==> config.mk <==
export PLATFORM = asap7
export DESIGN_NAME = serial_add_ctrl_flat
export DESIGN_NICKNAME = d
export VERILOG_FILES = /design/src/rtl/serial_add_ctrl_if.sv /design/src/rtl/serial_add_ctrl.sv /design/src/flat_wrapper.sv
export SDC_FILE = /design/constraint.sdc
export NUM_CORES = 1
export LEC_CHECK = 0
export BUFFER_PORTS_ARGS = -buffer_cell BUFx4_ASAP7_75t_R
export CORE_AREA = 2.5 2.5 11.4 11.6
export CORNER = TC
export DETAILED_ROUTE_END_ITERATION = 6
export DIE_AREA = 0 0 13.9 14.1
export PLACE_DENSITY = 0.55
export SLEW_MARGIN = 20
export SYNTH_ARGS = -nofsm -noshare
export SYNTH_HDL_FRONTEND = slang
export SYNTH_HIERARCHICAL = 1
export SYNTH_MINIMUM_KEEP_SIZE = 0
export SYNTH_SLANG_ARGS = --single-unit
==> constraint.sdc <==
# times in ps, capacitances in fF
create_clock -name clk -period 280 [get_ports clk]
set_input_delay 14 -clock clk [delete_from_list [all_inputs] [get_ports clk]]
set_output_delay 14 -clock clk [all_outputs]
set_load 0.5 [all_outputs]
==> src/rtl/serial_add_ctrl_if.sv <==
// Request/result bundle between a control unit and the bit-serial adder controller.
interface serial_add_ctrl_if #(
  parameter int WIDTH = 8
);
  logic             start;
  logic             sub;
  logic [WIDTH-1:0] a;
  logic [WIDTH-1:0] b;
  logic             c_in;
  logic             busy;
  logic             done;
  logic [WIDTH-1:0] result;
  logic             c_out;
  logic             ovf;

  modport master (
    output start, sub, a, b, c_in,
    input  busy, done, result, c_out, ovf
  );

  modport slave (
    input  start, sub, a, b, c_in,
    output busy, done, result, c_out, ovf
  );
endinterface

==> src/rtl/serial_add_ctrl.sv <==
// Bit-serial adder/subtractor controller: one bit pair per clock through a
// single full adder cell, LSB first, carry kept in a register.
//
// state | meaning
// IDLE  | waiting for start; last result, c_out and ovf held
// RUN   | shifting one bit pair per clock through the full adder
// DONE  | one-cycle done pulse; start here is accepted back-to-back

module serial_add_fa (
  input  logic x,
  input  logic y,
  input  logic ci,
  output logic s,
  output logic co
);
  assign s  = x ^ y ^ ci;
  assign co = (x & y) | (ci & (x ^ y));
endmodule

module serial_add_ctrl #(
  parameter int WIDTH = 8
) (
  input logic            clk,
  input logic            rst,
  serial_add_ctrl_if.slave bus
);
  localparam int CW = (WIDTH > 1) ? $clog2(WIDTH) : 1;
  localparam logic [CW-1:0] LAST = CW'(WIDTH - 1);

  typedef enum logic [1:0] {
    IDLE = 2'd0,
    RUN  = 2'd1,
    DONE = 2'd2
  } state_t;

  state_t           state;
  logic [WIDTH-1:0] sh_a;
  logic [WIDTH-1:0] sh_b;
  logic [WIDTH-1:0] res_q;
  logic [CW-1:0]    cnt;
  logic             carry_q;
  logic             busy_q;
  logic             done_q;
  logic             cout_q;
  logic             ovf_q;
  logic             fa_s;
  logic             fa_co;

  serial_add_fa u_fa (
    .x  (sh_a[0]),
    .y  (sh_b[0]),
    .ci (carry_q),
    .s  (fa_s),
    .co (fa_co)
  );

  // Sequencer: operand latch, serial shift, final carry/overflow capture.
  always_ff @(posedge clk or posedge rst) begin
    if (rst) begin
      state   <= IDLE;
      sh_a    <= '0;
      sh_b    <= '0;
      res_q   <= '0;
      cnt     <= '0;
      carry_q <= 1'b0;
      busy_q  <= 1'b0;
      done_q  <= 1'b0;
      cout_q  <= 1'b0;
      ovf_q   <= 1'b0;
    end else begin
      case (state)
        RUN: begin
          sh_a    <= sh_a >> 1;
          sh_b    <= sh_b >> 1;
          res_q   <= {fa_s, res_q[WIDTH-1:1]};
          carry_q <= fa_co;
          if (cnt == LAST) begin
            // carry_q here is the carry into the MSB, fa_co the carry out of it
            cout_q <= fa_co;
            ovf_q  <= carry_q ^ fa_co;
            busy_q <= 1'b0;
            done_q <= 1'b1;
            state  <= DONE;
          end else begin
            cnt <= cnt + 1'b1;
          end
        end
        default: begin
          done_q <= 1'b0;
          if (bus.start) begin
            // subtraction is a + ~b + 1, so the carry-in is forced high
            sh_a    <= bus.a;
            sh_b    <= bus.sub ? ~bus.b : bus.b;
            carry_q <= bus.sub | bus.c_in;
            cnt     <= '0;
            busy_q  <= 1'b1;
            state   <= RUN;
          end else begin
            state <= IDLE;
          end
        end
      endcase
    end
  end

  assign bus.busy   = busy_q;
  assign bus.done   = done_q;
  assign bus.result = res_q;
  assign bus.c_out  = cout_q;
  assign bus.ovf    = ovf_q;
endmodule

==> src/flat_wrapper.sv <==
// flat-port wrapper written by rule: the top's interface ports become plain ports
module serial_add_ctrl_flat 
#(
  parameter int WIDTH = 8
)
  (clk, rst, bus_start, bus_sub, bus_a, bus_b, bus_c_in, bus_busy, bus_done, bus_result, bus_c_out, bus_ovf);
  serial_add_ctrl_if #(.WIDTH(WIDTH)) bus_i ();
  input logic clk;
  input logic rst;
  input wire logic [$bits(bus_i.start)-1:0] bus_start;
  input wire logic [$bits(bus_i.sub)-1:0] bus_sub;
  input wire logic [$bits(bus_i.a)-1:0] bus_a;
  input wire logic [$bits(bus_i.b)-1:0] bus_b;
  input wire logic [$bits(bus_i.c_in)-1:0] bus_c_in;
  output wire logic [$bits(bus_i.busy)-1:0] bus_busy;
  output wire logic [$bits(bus_i.done)-1:0] bus_done;
  output wire logic [$bits(bus_i.result)-1:0] bus_result;
  output wire logic [$bits(bus_i.c_out)-1:0] bus_c_out;
  output wire logic [$bits(bus_i.ovf)-1:0] bus_ovf;
  assign bus_i.start = bus_start;
  assign bus_i.sub = bus_sub;
  assign bus_i.a = bus_a;
  assign bus_i.b = bus_b;
  assign bus_i.c_in = bus_c_in;
  assign bus_busy = bus_i.busy;
  assign bus_done = bus_i.done;
  assign bus_result = bus_i.result;
  assign bus_c_out = bus_i.c_out;
  assign bus_ovf = bus_i.ovf;
  serial_add_ctrl #(.WIDTH(WIDTH)) u_core (.clk(clk), .rst(rst), .bus(bus_i));
endmodule
* Word level (Yosys, flattened, before mapping)
Index checks and enable logic that the tools add are counted.
** Word-level totals
- Memory bits (writable) :: 0
- Latch bits :: 0
- Output and inout bits :: 12
- Register bits after elaboration :: 34
- Memory bits (read-only) :: 0
- Memories kept :: 0
** Cells by class
- Muxes and demuxes :: 18
- Add/subtract/negate cells :: 1
- Equal/unequal tests :: 4
- Multipliers :: 0
- Order comparisons :: 0
- Div/mod/pow operators :: 0
- Reductions and logical operators :: 4
- Shift operators :: 0
- Bitwise logic cells :: 8
** Operators with widths (count)
- 8-bit two-way mux :: 5
- 3-bit two-way mux :: 3
- 1-bit two-way mux :: 8
- 8-bit NOT :: 1
- 2-bit AND reduction :: 3
- 2-bit two-way mux :: 2
- 3-bit by 1-bit adder with 3-bit output, second input constant :: 1
- 3-bit equality test, second input constant :: 1
- 1-bit XOR :: 3
- 1-bit AND :: 2
- 2-bit by 1-bit equality test with 1-bit output, second input constant :: 1
- 2-bit by 1-bit inequality test with 1-bit output, second input constant :: 1
- 2-bit inequality test, second input constant :: 1
- 1-bit bitwise OR :: 2
- 2-bit nonzero test :: 1

* Logic depth before layout (Yosys ltp)
Gate-level depths: netlist of the first run.
- Depth after elaboration :: 4
- Depth in mapped cells :: 6
- Gate-level depth less buffers :: 6

* Cells and area by module
The synthesis of the first run kept the hierarchy.
** By module, submodules not included
- serial_add_ctrl :: seq. area each 12.510 µm², times used 1, cells each 171, area an instance 26.550 µm²
- serial_add_fa :: seq. area each 0.000 µm², times used 1, cells each 3, area an instance 0.350 µm²

* Worst setup path after synthesis of the first run
OpenSTA, ideal clock, no wires.
- Kind :: reg-to-reg
- From :: reg u_core.carry_q
- To :: reg u_core.ovf_q, in the netlist u_core/bus.ovf
- Path buffers :: 0
- Stages on the path, launching flop included :: 7
- Arrival :: 220.7 ps
- Required time :: 271.7 ps
- Library setup time :: 8.3 ps
- Path slack :: 50.9 ps
- Cells stage by stage :: DFFASRHQNx1 > INVx1 > FAx1 > INVx3 > XNOR2x2 > OR5x1 > OA21x2
** On the way
- Cells in the longest elaborated chain, start to end :: 3
** RTL lines
- start: declaration :: line serial_add_ctrl.sv:41 : logic carry_q;
- start signal: assignment :: line serial_add_ctrl.sv:76 : carry_q <= fa_co;
- start signal: assignment :: line serial_add_ctrl.sv:94 : carry_q <= bus.sub | bus.c_in;
- 1-bit AND :: line serial_add_ctrl.sv:17 : assign co = (x & y) | (ci & (x ^ y));
- 1-bit bitwise OR :: line serial_add_ctrl.sv:17
- net u_core.fa_co :: line serial_add_ctrl.sv:47 : logic fa_co;
- 1-bit XOR :: line serial_add_ctrl.sv:80 : ovf_q <= carry_q ^ fa_co;
- end signal: assignment :: line serial_add_ctrl.sv:80
- end: declaration :: line serial_add_ctrl.sv:45 : logic ovf_q;
The timed path passes the listed nets, and every way through them passes these cells.
A chain may end at the register's enable or synchronous reset.

* Final worst setup path of the first run
Ends and elaborated chain as after synthesis.

==> results of run 1 <==
metrics by stage:
| stage | setup slack (ps) | utilization [%] |
|---|---|---|
| final | 37.4 | 43.7 |
| after detailed placement | 41.8 | 42.1 |
| after global placement | 41.6 | 42.1 |
| after global routing | 29.0 | 43.7 |
| after CTS | 36.9 | 43.4 |
| after floorplan | 50.9 | - |
critical path, cell delays in order, from the launching register on:
cell and delay, ps:
DFFASRHQNx1 75, INVx1 21, FAx1 27, INVx3 15, XNOR2x2 36, OR5x1 46, OA21x2 19
worst paths after layout:
check                                        to  cells past startpoint
max                              u_core/bus.ovf                      6
min                        u_core/bus.result[0]                      3
max reg2reg                      u_core/bus.ovf                      6
min reg2reg                      u_core/sh_b[2]                      1
max in group asynchronous        u_core/sh_b[2]                      3
min in group clk                 u_core/sh_a[1]                      3
layer usage:
metal	vias up	share of wire (%)	routed length [um]	track usage (%)
M1	677	-	-	-
M2	997	42	218	7.30
M3	78	44	229	5.58
M4	18	9.4	49	1.70
M5	0	5.0	26	1.62
M6	0	0	0	0
M7	-	0	0	0
logic make-up (layout without fill, tap and decap cells):
logic type / after synthesis / count (layout) / synth area share [%]
and+or+nand+nor: 30 / 30 / 10.2
DFF: 33 / 33 / 46.5
other: 1 / 33 / 0.163
xor gates and xnor gates: 10 / 10 / 5.96
buffers and inverters: 43 / 78 / 11.0
adders and majority gates: 1 / 1 / 0.759
AOI/OAI and AO/OA: 56 / 56 / 25.4
power breakdown:
group / internal, mW / leakage [nW] / total, mW / switching [mW]
clock: 0.0568 / 1.13 / 0.105 / 0.0478
sequential: 0.236 / 5.84 / 0.282 / 0.0466
combinational: 0.207 / 14.8 / 0.369 / 0.162
total: 0.499 / 21.7 / 0.755 / 0.257
cell usage after synthesis (5+ instances only):
library cell  number
AO22x1             7
NAND2x1            5
XNOR2x2            9
DFFASRHQNx1       33
AND2x2             6
OAI22x1            6
AO221x1            6
NOR2x1             8
BUFx6f             5
BUFx2              5
OA21x2            18
INVx1             25
AO21x1             9
flip-flops by register name (all words and copies together), names as in the netlist:
register	count
u_core/bus.result	8
u_core/sh_a	8
u_core/sh_b	8
u_core/cnt	3
u_core/bus.busy	1
u_core/bus.c_out	1
u_core/bus.done	1
u_core/bus.ovf	1
u_core/carry_q	1
u_core/state	1
timing repair:
item,CTS,global route
endpoints found under the hold margin,1,3
resized for setup,0,0
setup buffers,0,0
hold buffers,1,3
final cells by class:
cell class              instances  share of cell area, %
inverters                      30                   4.27
tie cells                      33                   4.31
well taps                      64                   5.58
repair buffers                 40                   11.7
clock buffers                   8                   2.75
multi-input cells              97                   34.0
flip-flops and latches         33                   37.4
==> flow_summary.json, run 1 <==
{
  "status": "finished, violations left",
  "violations": "negative hold slack",
  "die_width_um": 13.9,
  "yosysWarnings": 34,
  "setup_violations": 0,
  "fin_crit_sh_pct": 86.6,
  "yosysTopAreaCellShare_pct": 46.5,
  "fillers": 402,
  "cts_buffer_depth": 2,
  "clk-insertion-delay-late_ps": 52,
  "maxCapViolCount": 0,
  "dp.cells": 293,
  "fmax_mhz": 4120,
  "regArea_um2": 12.5,
  "ys_top_cells_by_area": "DFFASRHQNx1 47%, OA21x2 6.8%, XNOR2x2 5.4%",
  "grt_max_degree": 34,
  "place_congestion": 0.515,
  "cp-startpoint": "u_core/carry_q",
  "antenna_cells": 0,
  "cp_max_fo": 3,
  "die_y_um": 14.1,
  "clkSinkCount": 33,
  "first_pass_iters": 2,
  "worstPathRequired_ps": 329,
  "period_minus_slack_ps": 243,
  "start_kind": "register",
  "ys_ff_latch": 33,
  "grtUsageTotal_pct": 3.28,
  "hp-class": "primary input to asynchronous set/reset pin",
  "cts_buffers": 5,
  "multi_input_area_um2": 11.4,
  "num_vias": 1770,
  "clk_pin_slew_ps": 32,
  "place_hpwl_um": 368,
  "critical_path_class": "register to register",
  "rows": 32,
  "peakVddDrop_mv": 5.22,
  "synth.distinct_cells": 33,
  "cts.htree.levels": 2,
  "finalWirelength_um": 523,
  "drtIter0Drc": 54,
  "fin_nets": 262,
  "p_leak_nw": 21.7,
  "worst_slew_pin_slew_ps": 117,
  "seq_area_frac_synth_pct": 46.5,
  "synth_top_cell_by_area": "DFFASRHQNx1",
  "cp-end-kind": "register",
  "postRouteAntennaNets": 0,
  "ys.flop_type": "DFFASRHQNx1",
  "start_util_pct": 35.2,
  "finalPower_uw": 755,
  "die_area_um2": 196,
  "cts-root-buf": "BUFx2",
  "final_cells": 305,
  "rsz0062_at_grt": "false",
  "wl_per_cell_um": 1.71,
  "placed_area_um2": 32.3,
  "whs_ps": -0.323,
  "syn_area_um2": 26.9,
  "worst_clock_skew_ps": 3.88,
  "ios": 33,
  "drive_gt1_share_pct": 39.8,
  "async_flop_share_pct": 100,
  "finalSetupTns_ps": 0,
  "max_slew_margin_pct": 63.4,
  "core_area_um2": 76.5,
  "grt_overflow_total": 0,
  "tritoncts": "built",
  "viasPerCell": 5.80,
  "portBuffers": 32,
  "grt_pass1_wl_um": 820,
  "syn_inst": 174,
  "final_cell_mix": "33 x DFFASRHQNx1, 33 x TIEHIx1, 32 x BUFx4, 25 x INVx1, 18 x OA21x2",
  "grt_pass1_vias": 1551,
  "p_per_area_mw_per_mm2": 22600,
  "area_delta_synth_final_pct": 24.4,
  "drv_slew": 0,
  "hold_violations": 2,
  "fin_area_um2": 33.5,
  "synth_area_per_cell_um2": 0.155,
  "r2r-start": "u_core/carry_q",
  "arrival_ps": 291,
  "drcViolationCount": 0,
  "r2r_slack_ps": 37
}
(Power assumes the default switching activity.)
==> run 2: changes to the inputs <==
CELL_PAD_IN_SITES_DETAIL_PLACEMENT = 1   (was default)
CELL_PAD_IN_SITES_GLOBAL_PLACEMENT = 2   (was default)
PLACE_DENSITY = 0.73   (was 0.55)
==> run 2 against run 1 <==
Net effect: the flow now finishes without violations; final area fell by 0.57%; clock skew rose by 1.0 ps; power fell by 2.1%; first-iteration DRC count fell by 31%; core utilization fell by 0.25 points; die area did not move; non-clock buffer count rose by 1; critical path depth did not move; sequential power barely moved; critical path type unchanged; largest power group unchanged; highest routed layer unchanged.
==> flow_summary.json, run 2 (synthesized netlist as in run 1, its figures left out) <==
{
  "status": "finished clean",
  "grtUsageTotal_pct": 3.50,
  "setup_violations": 0,
  "place_hpwl_um": 403,
  "die_width_um": 13.9,
  "max_slew_margin_pct": 68.2,
  "cp-startpoint": "u_core/carry_q",
  "placed_area_um2": 32.5,
  "worst_clock_skew_ps": 4.88,
  "worst_slew_pin_slew_ps": 102,
  "finalSetupTns_ps": 0,
  "max_stage_delay_ps": 75,
  "cts_buffers": 5,
  "start_util_pct": 35.2,
  "place_congestion": 0.511,
  "maxCapViolCount": 0,
  "finalWirelength_um": 552,
  "p_leak_nw": 21.5,
  "fin_nets": 263,
  "final_cells": 305,
  "drive_gt1_share_pct": 39.8,
  "m3WireLength_um": 249,
  "r2r-start": "u_core/carry_q",
  "seq_power_share_pct": 38.0,
  "tritoncts": "built",
  "grt_pass1_vias": 1730,
  "arrival_ps": 289,
  "power.share.clock_pct": 10.6,
  "period_minus_slack_ps": 238,
  "hold_violations": 0,
  "cts_resized": 0,
  "rsz0062_at_grt": "false",
  "viasPerCell": 5.73,
  "drtIter0Drc": 37,
  "clkSinkCount": 33,
  "num_vias": 1747,
  "regArea_um2": 12.5,
  "post-cts-setup-buffers": 0,
  "cts-root-buf": "BUFx2",
  "cts_buffer_depth": 2,
  "switching_share_pct": 34.8,
  "dp.cells": 296,
  "postRouteAntennaNets": 0,
  "worstPathRequired_ps": 331,
  "p_comb_share_pct": 51.3,
  "hold_buffers": 1,
  "wl_per_cell_um": 1.81,
  "intPower_uw": 483,
  "rows": 32,
  "fmax_mhz": 4200,
  "clk_pin_slew_ps": 31,
  "grt_max_degree": 34,
  "finalWorstSetupSlack_ps": 42.1,
  "die_area_um2": 196,
  "cp-end-kind": "register",
  "wl_m2_um": 233,
  "cp_max_fo": 3,
  "cts.htree.levels": 2,
  "hp-class": "primary input to asynchronous set/reset pin",
  "start_kind": "register",
  "peakVddDrop_mv": 4.11,
  "core_area_um2": 76.5,
  "fillers": 479,
  "area_delta_synth_final_pct": 23.7,
  "drv_slew": 0,
  "drcViolationCount": 0,
  "multi_input_area_um2": 11.4,
  "grt_overflow_total": 0,
  "first_pass_iters": 4,
  "p_per_area_mw_per_mm2": 22200,
  "cp_slowest_cell": "DFFASRHQNx1",
  "grt_pass1_wl_um": 876,
  "antenna_cells": 0,
  "wl_m4_um": 37,
  "switchingPower_uw": 257,
  "fin_area_um2": 33.3,
  "critical_path.cell_chain": "INVx1, FAx1, INVx3, XNOR2x2, OR5x1, OA21x2",
  "preCtsSetupSlack_ps": 43.3,
  "die_y_um": 14.1,
  "final_cell_mix": "33 x DFFASRHQNx1, 33 x TIEHIx1, 32 x BUFx4, 25 x INVx1, 18 x OA21x2",
  "ios": 33,
  "fin_crit_sh_pct": 85.0,
  "portBuffers": 32,
  "clk-insertion-delay-late_ps": 52,
  "critical_path_class": "register to register"
}
-- run 2: cell types whose count changed in the layout (fill, tap and decap cells not counted) --
cell    change
BUFx10      -1
BUFx3       +3
BUFx8       -1
BUFx2       -1
-- run 2: area by class of cell --
cell class | instances | share of cell area [%]
Timing Repair Buffer | 41 | 12.1
Multi-Input combinational cell | 97 | 34.2
Tie cell | 33 | 4.34
Tap cell | 64 | 5.61
Sequential cell | 33 | 37.6
Inverter | 30 | 4.29
Clock buffer | 7 | 1.84
-- run 2: worst paths after layout --
path	end	slack, ps	cells past startpoint
max	u_core/bus.ovf	42	6
min	u_core/bus.result[2]	3	3
max reg2reg	u_core/bus.ovf	42	6
min reg2reg	u_core/sh_b[1]	54	1
max in group asynchronous	u_core/sh_b[3]	248	3
min in group clk	u_core/sh_a[1]	4	3
-- run 2: power groups by stage --
| stage | logic, mW | registers [mW] | clock network (mW) |
|---|---|---|---|
| 6_report | 0.380 | 0.281 | 0.0786 |
| 5_1_grt | 0.405 | 0.286 | 0.0848 |
| 4_1_cts | 0.386 | 0.282 | 0.0807 |
| 3_5_place_dp | 0.385 | 0.286 | 0 |
| 3_3_place_gp | 0.381 | 0.286 | 0 |
| 2_1_floorplan | 0.329 | 0.280 | 0 |
-- run 2: layer usage --
metal / up-vias / GRT usage, % / part of all wire [%]
M1: 678 / - / -
M2: 996 / 7.43 / 42
M3: 56 / 6.51 / 45
M4: 17 / 1.52 / 6.7
M5: 0 / 1.72 / 5.6
M6: 0 / 0 / 0
M7: - / 0 / 0
-- run 2: through the flow --
step | util [%] | power (mW) | hold slack [ps]
after global placement | 42.5 | 0.667 | 54.2
after floorplan | - | 0.609 | 32.6
after CTS | 43.4 | 0.749 | 2.87
after global routing | 43.5 | 0.775 | 0.114
after detailed placement | 42.5 | 0.671 | 55.0
final | 43.5 | 0.740 | 2.75
-- run 2: worst max-delay path, delay by kind of cell, from the launching register on --
kind                       cells  cell delay [ps]
DFF                            1               75
AOI/OAI and AO/OA              1               19
buffers and inverters          2               35
adders and majority gates      1               27
and+or+nand+nor                1               46
xor gates and xnor gates       1               35
==> run 3: changes to the inputs <==
PLACE_DENSITY = 0.76   (was 0.73)
clock period = 210 ps   (was 280 ps; I/O delays follow)
==> run 3 against run 2 <==
Net effect: clock power increased by 77%; largest cell class unchanged; critical endpoint unchanged; die area unchanged; clock skew about the same; cell count increased by 6.2%; sequential power increased by 30%; power increased by 45%; the run now ends with negative setup slack unresolved.
==> flow_summary.json, run 3 (synthesized netlist as in run 1, its figures left out) <==
{
  "r2r-end": "u_core/bus.ovf",
  "place_congestion": 0.511,
  "num_vias": 1805,
  "reg2regPathDepth": 6,
  "crit_cells": 6,
  "status": "finished, violations left",
  "rsz0062_at_grt": "true",
  "fin_crit_sh_pct": 103,
  "grtUsageTotal_pct": 3.45,
  "area_delta_synth_final_pct": 30.8,
  "period_minus_slack_ps": 217,
  "drcViolationCount": 0,
  "cp-end-kind": "register",
  "grt_overflow_total": 0,
  "start_util_pct": 35.2,
  "rows": 32,
  "peakVddDrop_mv": 5.75,
  "drtIter0Drc": 39,
  "maxCapViolCount": 0,
  "fillers": 485,
  "max_slew_margin_pct": 67.2,
  "fmax_mhz": 4600,
  "critical_path.cell_chain": "INVx2, FAx1, INVx3, XNOR2x2, OR5x1, OA21x2",
  "fin_nets": 281,
  "drv_slew": 0,
  "drive_gt1_share_pct": 44.6,
  "hold_violations": 0,
  "viasPerCell": 5.57,
  "cts-root-buf": "BUFx2",
  "cts_buffers": 5,
  "setup_violations": 2,
  "finalWorstSetupSlack_ps": -7.30,
  "finalSetupTns_ps": -8.16,
  "cp_slowest_cell": "DFFASRHQNx1",
  "place_hpwl_um": 392,
  "ios": 33,
  "finalPower_mw": 1.07,
  "final_cell_mix": "33 x DFFASRHQNx1, 33 x TIEHIx1, 32 x BUFx4, 24 x INVx1, 18 x OA21x2",
  "max_stage_delay_ps": 70,
  "critical_path_class": "register to register",
  "finalWirelength_um": 531,
  "whs_ps": 4.28,
  "worstPathRequired_ps": 258,
  "hp-class": "primary input to register",
  "p_leak_nw": 24.3,
  "cts_buffer_depth": 2,
  "regArea_um2": 12.5,
  "die_y_um": 14.1,
  "worst_clock_skew_ps": 4.84,
  "multi_input_area_um2": 11.4,
  "portBuffers": 32,
  "core_area_um2": 76.5,
  "die_area_um2": 196,
  "arrival_ps": 265,
  "antenna_cells": 0,
  "violations": "negative setup slack",
  "r2r-start": "u_core/sh_a[0]",
  "r2r_slack_ps": -7,
  "clk-insertion-delay-late_ps": 51,
  "cts.htree.levels": 2,
  "worst_slew_pin_slew_ps": 105,
  "wl_m2_um": 218,
  "cp-startpoint": "u_core/sh_a[0]",
  "cp_max_fo": 2,
  "path_delay_family": "flip-flops",
  "clkSinkCount": 33,
  "tritoncts": "built",
  "start_kind": "register",
  "worst_hold_path.num_cells": 3,
  "wl_m4_um": 43,
  "wl_per_cell_um": 1.64,
  "postRouteAntennaNets": 0,
  "preCtsSetupSlack_ps": -17.9,
  "final_core_util_pct": 46.0,
  "first_pass_iters": 3,
  "p_per_area_mw_per_mm2": 30400,
  "die_width_um": 13.9,
  "crit_path_end": "u_core/bus.ovf",
  "grt_pass1_wl_um": 878,
  "m3WireLength_um": 248,
  "clk_pin_slew_ps": 32,
  "grt_max_degree": 34,
  "path_buf_inv": 2,
  "grt_pass1_vias": 1800
}
==> run 3: how the worst min path moves through the flow <==
stage / end / slack (ps) / start
5_1_grt: u_core/sh_a[3] / 0.4 / bus_a[3]
6_report: u_core/sh_a[3] / 4 / bus_a[3]
2_1_floorplan: u_core/sh_a[7] / 29 / bus_a[7]
4_1_cts: u_core/sh_a[6] / 0.7 / bus_a[6]
3_5_place_dp: u_core/sh_a[7] / 53 / bus_a[7]
3_3_place_gp: u_core/sh_a[7] / 53 / bus_a[7]
==> run 3: area by class of cell <==
type / count / area share (%)
Sequential cell: 33 / 35.5
Multi-Input combinational cell: 97 / 32.4
Timing Repair Buffer: 59 / 16.0
Tap cell: 64 / 5.30
Inverter: 30 / 4.10
Tie cell: 33 / 4.10
Clock buffer: 8 / 2.61
==> run 3: per-layer routing <==
metal	vias to the layer above	global-route usage [%]	share of wire [%]
M1	715	-	-
M2	1017	7.35	41
M3	58	6.54	47
M4	15	1.72	8.1
M5	0	1.26	4.0
M6	0	0	0
M7	-	0	0
==> run 3: where the power goes <==
part / switching (mW) / internal, mW / leakage (nW)
sequential: 0.0515 / 0.314 / 5.84
combinational: 0.240 / 0.325 / 17.3
clock: 0.0631 / 0.0758 / 1.13
==> run 3: per-stage QoR <==
step | instances | area, um^2
6_report | 324 | 35.2
3_5_place_dp | 305 | 33.4
4_1_cts | 321 | 34.9
2_1_floorplan | 206 | 28.3
3_3_place_gp | 305 | 33.4
5_1_grt | 324 | 35.2
==> run 3: worst register-to-register path: stages, from the launching register on <==
cell	delay (ps)
DFFASRHQNx1	70
INVx2	15
FAx1	26
INVx3	13
XNOR2x2	35
OR5x1	37
OA21x2	19
==> run 3: repair_timing <==
action / CTS / global route
setup buffers: 2 / 1
setup endpoints to repair: 6 / 4
hold buffers: 6 / 2
hold endpoints to repair: 19 / 2
pin swaps: 3 / 1
gates resized for setup: 0 / 1
